### src/rtl/mem_sequencer_if.sv
// Request/response handshake and memory control bundle for mem_sequencer.
// With MEMSEQ_BYTE_READ_EN defined the bundle also carries req_byte.
interface mem_sequencer_if;
  logic        req_valid;
  logic        req_ready;
  logic        req_write;
  logic [15:0] req_addr;
  logic [15:0] req_wdata;
`ifdef MEMSEQ_BYTE_READ_EN
  logic        req_byte;
`endif
  logic        resp_valid;
  logic [15:0] resp_data;
  logic [15:0] bus_out;
  logic        bus_oe;
  logic [15:0] mdr_in;
  logic        mar_load;
  logic        mdr_load_bus;
  logic        mdr_load_low;
  logic        mdr_load_high;
  logic        ram_write;

  modport slave (
    input  req_valid, req_write, req_addr, req_wdata, mdr_in,
`ifdef MEMSEQ_BYTE_READ_EN
    input  req_byte,
`endif
    output req_ready, resp_valid, resp_data, bus_out, bus_oe,
    output mar_load, mdr_load_bus, mdr_load_low, mdr_load_high, ram_write
  );

  modport master (
    output req_valid, req_write, req_addr, req_wdata, mdr_in,
`ifdef MEMSEQ_BYTE_READ_EN
    output req_byte,
`endif
    input  req_ready, resp_valid, resp_data, bus_out, bus_oe,
    input  mar_load, mdr_load_bus, mdr_load_low, mdr_load_high, ram_write
  );
endinterface

### src/rtl/mem_sequencer.sv
// Turns 16-bit read/write requests into MAR/MDR/RAM control pulses; response 3 cycles after accept.
// MEMSEQ_BYTE_READ_EN adds req_byte: byte reads skip the high-byte cycle (2-cycle latency).
module mem_sequencer (
  input  logic           clk,
  input  logic           rst,
  mem_sequencer_if.slave sq
);

  typedef enum logic [2:0] {IDLE, RD0, RD1, RD2, WR0, WR1, WR2, DONE} state_t;

  state_t      state_q, state_d;
  logic [15:0] a_q, a_d;
  logic [15:0] d_q, d_d;
  logic        byte_q, byte_d;

  logic        req_ready_q, req_ready_d;
  logic        resp_valid_q, resp_valid_d;
  logic [15:0] bus_out_q, bus_out_d;
  logic        bus_oe_q, bus_oe_d;
  logic        mar_load_q, mar_load_d;
  logic        mdr_load_bus_q, mdr_load_bus_d;
  logic        mdr_load_low_q, mdr_load_low_d;
  logic        mdr_load_high_q, mdr_load_high_d;
  logic        ram_write_q, ram_write_d;

  logic        accept;
  assign accept = sq.req_valid && req_ready_q;

  always_comb begin
    state_d = state_q;
    a_d     = a_q;
    d_d     = d_q;
    byte_d  = byte_q;
    case (state_q)
      IDLE: begin
        if (accept) begin
          a_d     = sq.req_addr;
          d_d     = sq.req_wdata;
`ifdef MEMSEQ_BYTE_READ_EN
          byte_d  = sq.req_byte && !sq.req_write;
`else
          byte_d  = 1'b0;
`endif
          state_d = sq.req_write ? WR0 : RD0;
        end
      end
      RD0:     state_d = RD1;
      RD1:     state_d = byte_q ? DONE : RD2;
      RD2:     state_d = DONE;
      WR0:     state_d = WR1;
      WR1:     state_d = WR2;
      WR2:     state_d = DONE;
      DONE:    state_d = IDLE;
      default: state_d = IDLE;
    endcase
  end

  // Outputs are decoded from the next state so the registered copies line up with the state register.
  always_comb begin
    req_ready_d     = 1'b0;
    resp_valid_d    = 1'b0;
    bus_out_d       = 16'h0000;
    bus_oe_d        = 1'b0;
    mar_load_d      = 1'b0;
    mdr_load_bus_d  = 1'b0;
    mdr_load_low_d  = 1'b0;
    mdr_load_high_d = 1'b0;
    ram_write_d     = 1'b0;
    case (state_d)
      IDLE: req_ready_d = 1'b1;
      RD0, WR0: begin
        bus_oe_d   = 1'b1;
        bus_out_d  = a_d;
        mar_load_d = 1'b1;
      end
      RD1: begin
        mdr_load_low_d = 1'b1;
        if (!byte_d) begin
          bus_oe_d   = 1'b1;
          bus_out_d  = a_d + 16'd1;
          mar_load_d = 1'b1;
        end
      end
      RD2: mdr_load_high_d = 1'b1;
      WR1: begin
        bus_oe_d       = 1'b1;
        bus_out_d      = d_d;
        mdr_load_bus_d = 1'b1;
      end
      WR2:     ram_write_d  = 1'b1;
      DONE:    resp_valid_d = 1'b1;
      default: req_ready_d  = 1'b0;
    endcase
  end

  always_ff @(posedge clk or posedge rst) begin
    if (rst) begin
      state_q         <= IDLE;
      a_q             <= 16'h0000;
      d_q             <= 16'h0000;
      byte_q          <= 1'b0;
      req_ready_q     <= 1'b1;
      resp_valid_q    <= 1'b0;
      bus_out_q       <= 16'h0000;
      bus_oe_q        <= 1'b0;
      mar_load_q      <= 1'b0;
      mdr_load_bus_q  <= 1'b0;
      mdr_load_low_q  <= 1'b0;
      mdr_load_high_q <= 1'b0;
      ram_write_q     <= 1'b0;
    end else begin
      state_q         <= state_d;
      a_q             <= a_d;
      d_q             <= d_d;
      byte_q          <= byte_d;
      req_ready_q     <= req_ready_d;
      resp_valid_q    <= resp_valid_d;
      bus_out_q       <= bus_out_d;
      bus_oe_q        <= bus_oe_d;
      mar_load_q      <= mar_load_d;
      mdr_load_bus_q  <= mdr_load_bus_d;
      mdr_load_low_q  <= mdr_load_low_d;
      mdr_load_high_q <= mdr_load_high_d;
      ram_write_q     <= ram_write_d;
    end
  end

  assign sq.req_ready     = req_ready_q;
  assign sq.resp_valid    = resp_valid_q;
  // Read data is live MDR contents, so it can only be gated here, not registered.
  assign sq.resp_data     = !resp_valid_q ? 16'h0000 :
                            byte_q        ? {8'h00, sq.mdr_in[7:0]} : sq.mdr_in;
  assign sq.bus_out       = bus_out_q;
  assign sq.bus_oe        = bus_oe_q;
  assign sq.mar_load      = mar_load_q;
  assign sq.mdr_load_bus  = mdr_load_bus_q;
  assign sq.mdr_load_low  = mdr_load_low_q;
  assign sq.mdr_load_high = mdr_load_high_q;
  assign sq.ram_write     = ram_write_q;

endmodule

### src/flat_wrapper.sv
// flat-port wrapper written by rule: the top's interface ports become plain ports
module mem_sequencer_flat 
  (clk, rst, sq_req_valid, sq_req_write, sq_req_addr, sq_req_wdata, sq_mdr_in, sq_req_ready, sq_resp_valid, sq_resp_data, sq_bus_out, sq_bus_oe, sq_mar_load, sq_mdr_load_bus, sq_mdr_load_low, sq_mdr_load_high, sq_ram_write);
  mem_sequencer_if sq_i ();
  input  logic clk;
  input  logic rst;
  input wire logic [$bits(sq_i.req_valid)-1:0] sq_req_valid;
  input wire logic [$bits(sq_i.req_write)-1:0] sq_req_write;
  input wire logic [$bits(sq_i.req_addr)-1:0] sq_req_addr;
  input wire logic [$bits(sq_i.req_wdata)-1:0] sq_req_wdata;
  input wire logic [$bits(sq_i.mdr_in)-1:0] sq_mdr_in;
  output wire logic [$bits(sq_i.req_ready)-1:0] sq_req_ready;
  output wire logic [$bits(sq_i.resp_valid)-1:0] sq_resp_valid;
  output wire logic [$bits(sq_i.resp_data)-1:0] sq_resp_data;
  output wire logic [$bits(sq_i.bus_out)-1:0] sq_bus_out;
  output wire logic [$bits(sq_i.bus_oe)-1:0] sq_bus_oe;
  output wire logic [$bits(sq_i.mar_load)-1:0] sq_mar_load;
  output wire logic [$bits(sq_i.mdr_load_bus)-1:0] sq_mdr_load_bus;
  output wire logic [$bits(sq_i.mdr_load_low)-1:0] sq_mdr_load_low;
  output wire logic [$bits(sq_i.mdr_load_high)-1:0] sq_mdr_load_high;
  output wire logic [$bits(sq_i.ram_write)-1:0] sq_ram_write;
  assign sq_i.req_valid = sq_req_valid;
  assign sq_i.req_write = sq_req_write;
  assign sq_i.req_addr = sq_req_addr;
  assign sq_i.req_wdata = sq_req_wdata;
  assign sq_i.mdr_in = sq_mdr_in;
  assign sq_req_ready = sq_i.req_ready;
  assign sq_resp_valid = sq_i.resp_valid;
  assign sq_resp_data = sq_i.resp_data;
  assign sq_bus_out = sq_i.bus_out;
  assign sq_bus_oe = sq_i.bus_oe;
  assign sq_mar_load = sq_i.mar_load;
  assign sq_mdr_load_bus = sq_i.mdr_load_bus;
  assign sq_mdr_load_low = sq_i.mdr_load_low;
  assign sq_mdr_load_high = sq_i.mdr_load_high;
  assign sq_ram_write = sq_i.ram_write;
  mem_sequencer u_core (.clk(clk), .rst(rst), .sq(sq_i));
endmodule
### config.mk
export PLATFORM = ihp-sg13g2
export DESIGN_NAME = mem_sequencer_flat
export DESIGN_NICKNAME = d
export VERILOG_FILES = /design/src/rtl/mem_sequencer_if.sv /design/src/rtl/mem_sequencer.sv /design/src/flat_wrapper.sv
export SDC_FILE = /design/constraint.sdc
export NUM_CORES = 1
export LEC_CHECK = 0
export BUFFER_PORTS_ARGS = -buffer_cell sg13g2_buf_2
export CAP_MARGIN = 20
export CORE_UTILIZATION = 25
export CTS_CLUSTER_SIZE = 5
export DETAILED_ROUTE_END_ITERATION = 8
export SYNTH_ARGS = -nofsm -noshare
export SYNTH_HDL_FRONTEND = slang
export SYNTH_SLANG_ARGS = --single-unit
### constraint.sdc
create_clock -name clk -period 2 [get_ports clk]
set_input_delay 0.4 -clock clk [delete_from_list [all_inputs] [get_ports clk]]
set_output_delay 0.4 -clock clk [all_outputs]
set_load 0.05 [all_outputs]
==> tab_implementation.tex, run 1 <==
\begin{tabular}{lr}
\hline
Metric & Value \\
\hline
\multicolumn{2}{l}{\textbf{Synthesis}} \\
\quad Complex-gate fraction of the synthesized area & 0.07235 \\
\quad Area share of and/or/nand/nor cells after synthesis & 0.1539 \\
\quad Avg Cell Area, Syn & 20.45 um\^{}2 \\
\quad Mux contribution to synthesized area & 0.1235 \\
\quad Post-synthesis cell area & 5010 um\^{}2 \\
\quad Cell variety after synth & 27 \\
\quad Number of cells produced by synthesis & 245 \\
\quad Synthesized net count & 297 \\
\quad Dominant combinational cell family by area after synthesis & simple AND/OR/NAND/NOR gates \\
\quad Yosys warnings & 1 \\
\quad Seq/Total Area, Yosys & 0.5868 \\
\quad Synth Register Bits & 60 \\
\quad Area share of xor/xnor cells in the synthesized design & 0.02898 \\
\multicolumn{2}{l}{\textbf{Floorplanning}} \\
\quad Die extent in x & 176.6 um \\
\quad Number of tapcells & 0 \\
\quad Starting utilization of the core area & 0.2538 \\
\quad Core footprint & 19,740 um\^{}2 \\
\quad Y dimension of the die & 176.6 um \\
\quad Number of placement rows & 37 \\
\quad Total Die Area & 31,170 um\^{}2 \\
\quad IO Pins & 92 \\
\multicolumn{2}{l}{\textbf{Setup path}} \\
\quad Cell with the largest stage delay on the worst path & sg13g2\_nor4\_2 \\
\quad Kind of cell adding the most delay to the critical path & simple AND/OR/NAND/NOR gates \\
\quad Cell repeated most along the worst path & sg13g2\_o21ai\_1 \\
\quad Arrival time of the worst setup path & 1850 ps \\
\quad Startpoint types & flop \\
\quad Type of destination of the critical path & flop \\
\quad Buf+Inv Stages, Crit Path & 1 \\
\quad Cell breakdown of the critical path & nor4\_2 > and2\_1 > buf\_1 > o21ai\_1 > nand3\_1 > mux2\_1 > o21ai\_1 \\
\quad Delay of the slowest cell on the worst path & 320 ps \\
\quad Critical path class & reg -> reg \\
\quad Worst-path fanout max & 8 \\
\quad Worst EP required & 2160 ps \\
\multicolumn{2}{l}{\textbf{Clock tree}} \\
\quad Clock edge transition at the registers on the reported setup and hold paths & 30 ps \\
\quad Resized cells post-CTS & 0 \\
\quad Maximum level of the CTS H-tree & 4 \\
\quad Maximum count of clock buffers along a single path & 2 \\
\quad Inserted Clock Buffers & 17 \\
\quad TritonCTS clock tree & done \\
\quad Clock root cell & sg13g2\_buf\_8 \\
\quad Setup fix buffers added after clock tree synthesis & 0 \\
\quad Sink Count & 60 \\
\quad Clock insertion delay at the later pin of the skew report & 300 ps \\
\quad CTS Hold Buffers Added & 0 \\
\multicolumn{2}{l}{\textbf{STA}} \\
\quad Portion of the clock cycle consumed by the worst path in the final layout & 0.8426 \\
\quad Endpoints failing setup & 0 \\
\quad Setup repair after global routing missed its margin & no \\
\quad Setup skew after layout & 13.84 ps \\
\quad Pins over their fanout limit & 1 \\
\quad Highest clock rate & 593.4 MHz \\
\quad Total Neg Setup Slack & 0 ps \\
\quad Rel. slew slack & 0.8762 \\
\quad Post-layout min period & 1685 ps \\
\quad Slew at the pin closest to its max-slew limit & 310.3 ps \\
\quad Hold Violations, Final & 0 \\
\quad Max-slew violation count & 0 \\
\multicolumn{2}{l}{\textbf{Layout}} \\
\quad Antenna diode instance count & 0 \\
\quad Number of fill cells & 1,270 \\
\quad Number of nets in the layout & 420 \\
\quad Area grow syn2layout & 33.79\% \\
\quad Share of layout cells above drive strength 1 & 0.3108 \\
\quad Final cell area excluding filler cells & 6702 um\^{}2 \\
\multicolumn{2}{l}{\textbf{Placed design}} \\
\quad Detailed Place HPWL & 8889 um \\
\quad PortBufs & 91 \\
\quad Post-place instance area & 5931 um\^{}2 \\
\quad Final RePlAce weighted congestion & 0.4919 \\
\multicolumn{2}{l}{\textbf{Run status}} \\
\quad Status & complete, but fails checks \\
\quad Violated checks & fanout limit \\
\multicolumn{2}{l}{\textbf{Min path}} \\
\quad Path category of the worst min-delay check & in -> reg \\
\multicolumn{2}{l}{\textbf{GRT}} \\
\quad Via count of the first global-routing pass & 2,359 \\
\quad Largest net degree at the start of global routing & 17 \\
\quad Grt total ovfl & 0 \\
\quad Metal4 Track Usage GR & 0 \\
\quad GRT busiest layer & Metal2 \\
\quad Metal3 track utilization from global routing & 0.09007 \\
\quad Initial antenna violation count & 0 \\
\quad Global routing usage summed across all routing layers & 0.05024 \\
\quad Routing usage on Metal2 & 0.1128 \\
\quad Wire length of the first global-routing pass & 16,600 um \\
\multicolumn{2}{l}{\textbf{Pwr}} \\
\quad Power per standard cell area & 766.6 nW/um\^{}2 \\
\quad VDD IR-drop max & 7805 uV \\
\quad LEAKAGE & 0.8624 uW \\
\multicolumn{2}{l}{\textbf{Detailed routing}} \\
\quad Via count & 2,186 \\
\quad DRC violation total after the first TritonRoute iteration & 170 \\
\quad Detailed-router iteration count before antenna repair & 4 \\
\quad DRC viols & 0 \\
\quad Drt total wl & 11,230 um \\
\quad Vias/cell & 5.908 \\
\quad Routed length per instance & 30.34 um \\
\quad Final ANT Viol Nets & 0 \\
\multicolumn{2}{l}{\textbf{Job}} \\
\quad Max-capacitance violation count & 0 \\
\hline
\end{tabular}
## flip-flops by register name (all words and copies together) (netlist names), 3 cells and up
register	count
u_core.a_q	16
u_core.d_q	16
u_core.sq.bus_out	16
u_core.state_q	3
## cell type report
cell class,instances,area [um^2],area share
clock inverter,4,21.77,0.003249
sequential,60,2939,0.4385
timing repair buffer,116,1051,0.1567
multi-input combinational,165,1898,0.2832
clock buffer,17,749.3,0.1118
inverter,8,43.55,0.006497
## layer usage
metal | routed length [um] | vias to the layer above | part of all wire
Metal1 | - | 1150 | -
Metal2 | 5381 | 1007 | 0.48
Metal3 | 5689 | 29 | 0.51
Metal4 | 154 | 0 | 0.014
Metal5 | 0 | - | 0
## Yosys cell counts
library cell | number | share of area
sg13g2_dfrbpq_1 | 60 | 0.59
sg13g2_nand3b_1 | 1 | 0.0025
sg13g2_and2_1 | 23 | 0.042
sg13g2_nor2_1 | 4 | 0.0058
sg13g2_xor2_1 | 5 | 0.014
sg13g2_nand2_1 | 25 | 0.036
sg13g2_a22oi_1 | 13 | 0.028
sg13g2_xnor2_1 | 5 | 0.014
sg13g2_nor2b_1 | 2 | 0.0036
sg13g2_buf_8 | 2 | 0.0094
sg13g2_nor3_1 | 3 | 0.0054
sg13g2_or2_1 | 3 | 0.0054
sg13g2_nand3_1 | 12 | 0.022
sg13g2_or3_1 | 1 | 0.0025
sg13g2_o21ai_1 | 19 | 0.034
sg13g2_buf_2 | 5 | 0.0091
sg13g2_inv_1 | 8 | 0.0087
sg13g2_nand2_2 | 1 | 0.0022
sg13g2_a21o_1 | 2 | 0.0051
sg13g2_a221oi_1 | 1 | 0.0029
sg13g2_nor4_2 | 1 | 0.0043
sg13g2_buf_1 | 5 | 0.0072
sg13g2_mux2_2 | 1 | 0.0040
sg13g2_mux2_1 | 33 | 0.12
sg13g2_nand4_1 | 5 | 0.011
sg13g2_a21oi_1 | 1 | 0.0018
sg13g2_and4_1 | 4 | 0.012
## through the flow
step | power [uW] | cells | hold WS (ps) | util | setup slack, ps
4_1_cts | 5168 | 370 | 267.8 | 0.3396 | 346.9
3_5_place_dp | 3506 | 349 | 311.8 | 0.3005 | 372.4
3_3_place_gp | 3486 | 349 | 304.4 | 0.3005 | 385.2
5_1_grt | 5337 | 370 | 281.6 | 0.3396 | 213.4
2_1_floorplan | 3166 | 245 | 283.3 | - | 339.5
6_report | 5138 | 370 | 280.7 | 0.3396 | 314.7
## layout by cell type, fill, tap and decap left out, types with 2 or more instances in the layout
master	instances
sg13g2_a21o_1	2
sg13g2_dfrbpq_1	60
sg13g2_nand3_1	12
sg13g2_inv_1	12
sg13g2_buf_1	21
sg13g2_and4_1	4
sg13g2_xor2_1	5
sg13g2_a22oi_1	13
sg13g2_or2_1	3
sg13g2_nand2_1	25
sg13g2_buf_2	94
sg13g2_and2_1	23
sg13g2_mux2_1	33
sg13g2_nor2b_1	2
sg13g2_nor3_1	3
sg13g2_nor2_1	4
sg13g2_buf_16	17
sg13g2_o21ai_1	19
sg13g2_nand4_1	5
sg13g2_xnor2_1	5
## power by group
| group | switching [uW] | internal [uW] |
|---|---|---|
| clock | 440 | 1200 |
| sequential | 135 | 2210 |
| combinational | 724 | 426 |
| total | 1300 | 3840 |
## cells by family after synthesis
logic type / Yosys count
AOI/OAI and AO/OA: 36
and+or+nand+nor: 85
DFF: 60
buffers and inverters: 20
xor gates and xnor gates: 10
muxes: 34
## path summary, 6_finish.rpt
path	from	to	slack [ps]	depth (start not counted)
setup / recovery	u_core.state_q[2]	u_core.sq.bus_out[9]	310	7
hold / removal	sq_req_write	u_core.state_q[0]	280	2
setup reg to reg	u_core.state_q[2]	u_core.sq.bus_out[9]	310	7
hold reg to reg	u_core.d_q[3]	u_core.d_q[3]	320	1
max in group asynchronous	rst	u_core.a_q[7]	990	4
min in group asynchronous	rst	u_core.state_q[1]	470	2
Note: power is estimated with default switching activity, not from simulation.
==> inputs of run 2 (changes only) <==
--- a/config.mk
+++ b/config.mk
@@ -5,6 +5,7 @@
 export SDC_FILE = /design/constraint.sdc
 export NUM_CORES = 1
 export LEC_CHECK = 0
+export ABC_AREA = 1
 export BUFFER_PORTS_ARGS = -buffer_cell sg13g2_buf_2
 export CAP_MARGIN = 20
 export CORE_UTILIZATION = 25
==> constraint.sdc (replaced) <==
create_clock -name clk -period 1.49 [get_ports clk]
set_input_delay 0.298 -clock clk [delete_from_list [all_inputs] [get_ports clk]]
set_output_delay 0.298 -clock clk [all_outputs]
set_load 0.05 [all_outputs]
==> tab_implementation.tex, run 2 <==
\begin{tabular}{lr}
\hline
Metric & Value \\
\hline
\multicolumn{2}{l}{\textbf{STA}} \\
\quad Setup repair after global routing missed its margin & yes \\
\quad Setup slack after layout & -232.1 ps \\
\quad Rel. slew slack & 0.8680 \\
\quad Highest clock rate & 580.7 MHz \\
\quad Worst slack on hold paths & 217.4 ps \\
\quad Slew at the pin closest to its max-slew limit & 330.9 ps \\
\quad Pins over their fanout limit & 1 \\
\quad Total Neg Setup Slack & -1260 ps \\
\quad Portion of the clock cycle consumed by the worst path in the final layout & 1.156 \\
\quad Setup skew after layout & 5.076 ps \\
\quad Endpoints failing setup & 8 \\
\quad Hold Violations, Final & 0 \\
\quad Max-slew violation count & 0 \\
\quad Post-layout min period & 1722 ps \\
\multicolumn{2}{l}{\textbf{Setup path}} \\
\quad Startpoint types & flop \\
\quad Worst-path fanout max & 4 \\
\quad Worst EP required & 1660 ps \\
\quad Critical path class & reg -> reg \\
\quad Minimum setup slack among reg-to-reg paths & -230 ps \\
\quad Type of destination of the critical path & flop \\
\quad Arrival time of the worst setup path & 1890 ps \\
\multicolumn{2}{l}{\textbf{Job}} \\
\quad Max-capacitance violation count & 0 \\
\multicolumn{2}{l}{\textbf{Synthesis}} \\
\quad Post-synthesis cell area & 4930 um\^{}2 \\
\quad Yosys warnings & 1 \\
\quad Synth area leader & sg13g2\_dfrbpq\_1 \\
\quad Synth Register Bits & 60 \\
\quad Top cell type's share of synthesized area & 0.5963 \\
\quad Avg Cell Area, Syn & 16.94 um\^{}2 \\
\quad Cells taking the most area after synthesis & sg13g2\_dfrbpq\_1 (60\%), sg13g2\_nand2\_1 (8.4\%), sg13g2\_mux2\_1 (5.9\%), sg13g2\_inv\_1 (5.6\%), sg13g2\_a21oi\_1 (4.0\%) \\
\quad Most frequent cell after synthesis & sg13g2\_dfrbpq\_1 \\
\quad Number of cells produced by synthesis & 291 \\
\quad Main synth FF type & sg13g2\_dfrbpq\_1 \\
\quad Seq/Total Area, Yosys & 0.5963 \\
\quad List of most frequent post-synthesis cells & sg13g2\_dfrbpq\_1 (60), sg13g2\_nand2\_1 (57), sg13g2\_inv\_1 (51) \\
\quad Cell variety after synth & 25 \\
\quad Synthesized net count & 343 \\
\multicolumn{2}{l}{\textbf{GRT}} \\
\quad Largest net degree at the start of global routing & 17 \\
\quad Global routing usage summed across all routing layers & 0.05080 \\
\quad Initial antenna violation count & 0 \\
\quad Grt total ovfl & 0 \\
\quad Wire length of the first global-routing pass & 17,170 um \\
\quad Via count of the first global-routing pass & 2,632 \\
\multicolumn{2}{l}{\textbf{Detailed routing}} \\
\quad Detailed-router iteration count before antenna repair & 4 \\
\quad Drt total wl & 11,360 um \\
\quad DRC viols & 0 \\
\quad Routed length per instance & 23.56 um \\
\quad Via count & 2,423 \\
\quad Final ANT Viol Nets & 0 \\
\quad DRC violation total after the first TritonRoute iteration & 68 \\
\quad Vias/cell & 5.027 \\
\multicolumn{2}{l}{\textbf{Placed design}} \\
\quad Placed Cells & 452 \\
\quad Placement-stage worst setup slack & -472.1 ps \\
\quad Final RePlAce weighted congestion & 0.4978 \\
\quad PortBufs & 91 \\
\quad Detailed Place HPWL & 9027 um \\
\multicolumn{2}{l}{\textbf{Floorplanning}} \\
\quad Y dimension of the die & 175.4 um \\
\quad Core footprint & 19,070 um\^{}2 \\
\quad Number of placement rows & 36 \\
\quad Number of tapcells & 0 \\
\quad Total Die Area & 30,770 um\^{}2 \\
\quad Starting utilization of the core area & 0.2585 \\
\quad Die extent in x & 175.4 um \\
\quad IO Pins & 92 \\
\multicolumn{2}{l}{\textbf{Clock tree}} \\
\quad Clock insertion delay at the later pin of the skew report & 290 ps \\
\quad CTS Hold Buffers Added & 0 \\
\quad Maximum count of clock buffers along a single path & 2 \\
\quad TritonCTS clock tree & done \\
\quad Clock root cell & sg13g2\_buf\_8 \\
\quad Maximum level of the CTS H-tree & 4 \\
\quad Inserted Clock Buffers & 17 \\
\quad Clock edge transition at the registers on the reported setup and hold paths & 30 ps \\
\quad Sink Count & 60 \\
\multicolumn{2}{l}{\textbf{Min path}} \\
\quad Path category of the worst min-delay check & in -> reg \\
\multicolumn{2}{l}{\textbf{Run status}} \\
\quad Status & complete, but fails checks \\
\quad Violated checks & fanout limit, setup timing \\
\multicolumn{2}{l}{\textbf{Layout}} \\
\quad Commonest non-fill, non-tap cells in the layout & sg13g2\_buf\_2 (104), sg13g2\_buf\_1 (72), sg13g2\_dfrbpq\_1 (57) \\
\quad Area grow syn2layout & 46.23\% \\
\quad Number of nets in the layout & 532 \\
\quad Number of cells in the finished layout apart from fillers & 482 \\
\quad Antenna diode instance count & 0 \\
\quad Most frequent standard cell in the layout excluding fill and tap cells & sg13g2\_buf\_2 \\
\quad Share of layout cells above drive strength 1 & 0.3257 \\
\multicolumn{2}{l}{\textbf{Pwr}} \\
\quad Power per standard cell area & 973.6 nW/um\^{}2 \\
\quad VDD IR-drop max & 6835 uV \\
\quad LEAKAGE & 0.7909 uW \\
\hline
\end{tabular}
==> run 2: metrics by stage <==
step | utilization | cell area, um^2 | total power, uW
finish | 0.3779 | 7209 | 7018
global placement | 0.3292 | 6280 | 4752
global route | 0.3779 | 7209 | 7317
floorplan | - | 4944 | 4189
CTS | 0.3732 | 7118 | 7042
detailed placement | 0.3292 | 6280 | 4787
==> run 2: worst paths after layout <==
path                                        start               endpoint  cells after the start
worst max-delay path            u_core.state_q[1]  u_core.sq.bus_out[14]                     17
worst min-delay path              sq_req_wdata[4]          u_core.d_q[4]                      2
worst max register to register  u_core.state_q[1]  u_core.sq.bus_out[14]                     17
worst min register to register      u_core.d_q[4]          u_core.d_q[4]                      1
max in group asynchronous                     rst   u_core.sq.bus_out[4]                      4
min in group asynchronous                     rst         u_core.a_q[11]                      2
==> run 2: report_power, final <==
part | switching (uW) | total, uW | internal (uW)
sequential | 120 | 3170 | 3050
combinational | 1040 | 1640 | 602
clock | 596 | 2210 | 1610
total | 1750 | 7020 | 5270
==> run 2: cells by family after synthesis <==
kind of cell | Yosys count | share of synthesized area
AOI/OAI and AO/OA | 42 | 0.07985
buffers and inverters | 61 | 0.07656
DFF | 60 | 0.5963
muxes | 16 | 0.05889
and+or+nand+nor | 112 | 0.1884
==> run 2: worst max-delay path, cell delays in order (launching register included) <==
cell and delay [ps]:
sg13g2_dfrbpq_2 190, sg13g2_nor2_2 80, sg13g2_nand2_2 60, sg13g2_nor2b_2 110
sg13g2_buf_2 110, sg13g2_nand2_1 50, sg13g2_inv_1 40, sg13g2_a21oi_1 40
sg13g2_inv_1 50, sg13g2_nand4_1 170, sg13g2_nor3_2 140, sg13g2_nand4_1 130
sg13g2_buf_2 110, sg13g2_nor3_2 110, sg13g2_inv_1 90, sg13g2_nand2_2 40
sg13g2_nand3_1 60, sg13g2_nand2_1 40
==> run 2: layer usage <==
layer   global-route usage  share of wire  wire length, um  vias to the layer above
Metal5                   0              0                0                        -
Metal4                   0         0.0067               76                        0
Metal3             0.08027           0.40             4594                       18
Metal2              0.1281           0.59             6685                     1060
Metal1                   -              -                -                     1345
==> run 2: what timing repair did <==
item / CTS / global route
setup endpoints to repair: 7 / 15
gates resized for setup: 9 / 18
cloned: 0 / 0
setup buffers: 7 / 5
pin swaps: 14 / 7
==> run 2: cell type report <==
class / instances / area (um^2)
clock inverters: 4 / 21.77
flip-flops and latches: 60 / 2945
repair buffers: 179 / 1528
inverters: 52 / 299.4
multi-input cells: 170 / 1666
fillers: 1216 / 11860
clock buffers: 17 / 749.3
==> inputs of run 3 (changes only) <==
--- a/config.mk
+++ b/config.mk
@@ -8,6 +8,7 @@
 export ABC_AREA = 1
 export BUFFER_PORTS_ARGS = -buffer_cell sg13g2_buf_2
 export CAP_MARGIN = 20
+export CORE_ASPECT_RATIO = 1.25
 export CORE_UTILIZATION = 25
 export CTS_CLUSTER_SIZE = 5
 export DETAILED_ROUTE_END_ITERATION = 8
==> tab_implementation.tex, run 3 (same netlist as run 2, synthesis figures left out) <==
\begin{tabular}{lr}
\hline
Metric & Value \\
\hline
\multicolumn{2}{l}{\textbf{Pwr}} \\
\quad LEAKAGE & 0.8087 uW \\
\quad VDD IR-drop max & 22,120 uV \\
\quad Power per standard cell area & 978.8 nW/um\^{}2 \\
\multicolumn{2}{l}{\textbf{STA}} \\
\quad Highest clock rate & 570.7 MHz \\
\quad Setup slack after layout & -262.3 ps \\
\quad Setup repair after global routing missed its margin & yes \\
\quad Rel. slew slack & 0.8745 \\
\quad Setup skew after layout & 8.787 ps \\
\quad Worst slack on hold paths & 216.3 ps \\
\quad Slew at the pin closest to its max-slew limit & 314.6 ps \\
\quad Pins over their fanout limit & 1 \\
\quad Max-slew violation count & 0 \\
\quad Endpoints failing setup & 8 \\
\quad Post-layout min period & 1752 ps \\
\quad Hold Violations, Final & 0 \\
\quad Portion of the clock cycle consumed by the worst path in the final layout & 1.176 \\
\multicolumn{2}{l}{\textbf{GRT}} \\
\quad Wire length of the first global-routing pass & 17,460 um \\
\quad Grt total ovfl & 0 \\
\quad Via count of the first global-routing pass & 2,698 \\
\quad Global routing usage summed across all routing layers & 0.05214 \\
\quad Largest net degree at the start of global routing & 17 \\
\quad Initial antenna violation count & 0 \\
\multicolumn{2}{l}{\textbf{Run status}} \\
\quad Violated checks & fanout limit, setup timing \\
\quad Status & complete, but fails checks \\
\multicolumn{2}{l}{\textbf{Layout}} \\
\quad Most frequent standard cell in the layout excluding fill and tap cells & sg13g2\_buf\_2 \\
\quad Antenna diode instance count & 0 \\
\quad Final cell area excluding filler cells & 7216 um\^{}2 \\
\quad Number of nets in the layout & 533 \\
\quad Area grow syn2layout & 46.37\% \\
\quad Commonest non-fill, non-tap cells in the layout & sg13g2\_buf\_2 (104), sg13g2\_buf\_1 (73), sg13g2\_dfrbpq\_1 (59) \\
\quad Share of layout cells above drive strength 1 & 0.3271 \\
\multicolumn{2}{l}{\textbf{Floorplanning}} \\
\quad Number of placement rows & 41 \\
\quad Y dimension of the die & 192 um \\
\quad Starting utilization of the core area & 0.2539 \\
\quad Number of tapcells & 0 \\
\quad Total Die Area & 30,840 um\^{}2 \\
\quad Die extent in x & 160.6 um \\
\quad IO Pins & 92 \\
\quad Core footprint & 19,420 um\^{}2 \\
\multicolumn{2}{l}{\textbf{Clock tree}} \\
\quad Sink Count & 60 \\
\quad Maximum level of the CTS H-tree & 4 \\
\quad Clock root cell & sg13g2\_buf\_8 \\
\quad Inserted Clock Buffers & 17 \\
\quad Clock insertion delay at the later pin of the skew report & 300 ps \\
\quad Maximum count of clock buffers along a single path & 2 \\
\quad TritonCTS clock tree & done \\
\quad Clock edge transition at the registers on the reported setup and hold paths & 30 ps \\
\multicolumn{2}{l}{\textbf{Setup path}} \\
\quad Cell repeated most along the worst path & sg13g2\_nand2\_2 \\
\quad Startpoint types & flop \\
\quad Delay of the slowest cell on the worst path & 180 ps \\
\quad Critical path class & reg -> reg \\
\quad Cell breakdown of the critical path & nor2\_2 > buf\_2 > nand2\_2 > nor2b\_2 > nand2\_2 > nand2\_2 > nand2\_2 > nor3\_2 > nand4\_1 > nor3\_2 > nand4\_1 > buf\_2 > buf\_1 > nor2\_1 > inv\_1 > buf\_1 > nand3\_1 > nand2\_1 \\
\quad Worst EP required & 1670 ps \\
\quad Type of destination of the critical path & flop \\
\quad Worst-path fanout max & 3 \\
\quad Number of cells on the worst reg-to-reg path & 18 \\
\quad Cell with the largest stage delay on the worst path & sg13g2\_dfrbpq\_1 \\
\quad Arrival time of the worst setup path & 1930 ps \\
\multicolumn{2}{l}{\textbf{Detailed routing}} \\
\quad Detailed-router iteration count before antenna repair & 4 \\
\quad Drt total wl & 11,280 um \\
\quad Vias/cell & 5.085 \\
\quad DRC viols & 0 \\
\quad Routed length per instance & 23.35 um \\
\quad DRC violation total after the first TritonRoute iteration & 107 \\
\quad Via count & 2,456 \\
\quad Final ANT Viol Nets & 0 \\
\multicolumn{2}{l}{\textbf{Min path}} \\
\quad Path category of the worst min-delay check & in -> reg \\
\quad Cell depth of the worst hold path & 2 \\
\multicolumn{2}{l}{\textbf{Placed design}} \\
\quad Final RePlAce weighted congestion & 0.6222 \\
\quad Post-place instance area & 6178 um\^{}2 \\
\quad PortBufs & 91 \\
\quad Detailed Place HPWL & 8773 um \\
\multicolumn{2}{l}{\textbf{Job}} \\
\quad Max-capacitance violation count & 0 \\
\hline
\end{tabular}
run 3: through the flow:
step / std cells / setup WS [ps] / utilization / setup TNS (ps) / power, uW
after global placement: 438 / -439.1 / 0.3182 / -4080 / 4722
final: 483 / -262.3 / 0.3716 / -1368 / 7063
after CTS: 497 / -284.3 / 0.3757 / -3192 / 7147
after detailed placement: 438 / -495.0 / 0.3182 / -5074 / 4764
after global routing: 483 / -435.8 / 0.3716 / -2586 / 7382
after floorplan: 291 / -335.2 / - / -1274 / 4189
run 3: timing repair:
action | CTS | global route
hold buffers | 0 | 0
setup buffers | 40 | 9
resized for setup | 21 | 7
endpoints found under the setup margin | 14 | 25
pin swaps | 5 | 7
run 3: path summary, 6_finish.rpt:
| check | from | to | slack (ps) |
|---|---|---|---|
| hold reg to reg | u_core.d_q[8] | u_core.d_q[8] | 320 |
| setup reg to reg | u_core.state_q[2] | u_core.sq.bus_out[12] | -260 |
| hold / removal | sq_req_wdata[12] | u_core.d_q[12] | 220 |
| max in group asynchronous | rst | u_core.sq.bus_oe | 790 |
| setup / recovery | u_core.state_q[2] | u_core.sq.bus_out[12] | -260 |
| min in group asynchronous | rst | u_core.a_q[15] | 260 |
run 3: routing by layer:
| metal | global-route usage | routed length (um) | vias to the layer above | part of all wire |
|---|---|---|---|---|
| Metal1 | - | - | 1345 | - |
| Metal5 | 0 | 0 | - | 0 |
| Metal2 | 0.1422 | 6623 | 1088 | 0.59 |
| Metal3 | 0.07432 | 4553 | 23 | 0.40 |
| Metal4 | 0.0005944 | 102 | 0 | 0.0090 |
run 3: worst max-delay path, delay by kind of cell, from the launching register on:
kind	cells	cell delay, ps
flops	1	180
buf+inv	5	390
simple gates	13	1060
run 3: cell type report:
type | count | area [um^2]
inverters | 52 | 310.3
multi-input cells | 170 | 1667
flip-flops and latches | 60 | 2941
clock buffers | 17 | 749.3
clock inverters | 4 | 21.77
repair buffers | 180 | 1526
fillers | 1265 | 12200
run 3: report_power, final:
part / total, uW / internal (uW) / switching (uW)
logic: 1700 / 636 / 1060
clock network: 2200 / 1610 / 590
registers: 3160 / 3050 / 115
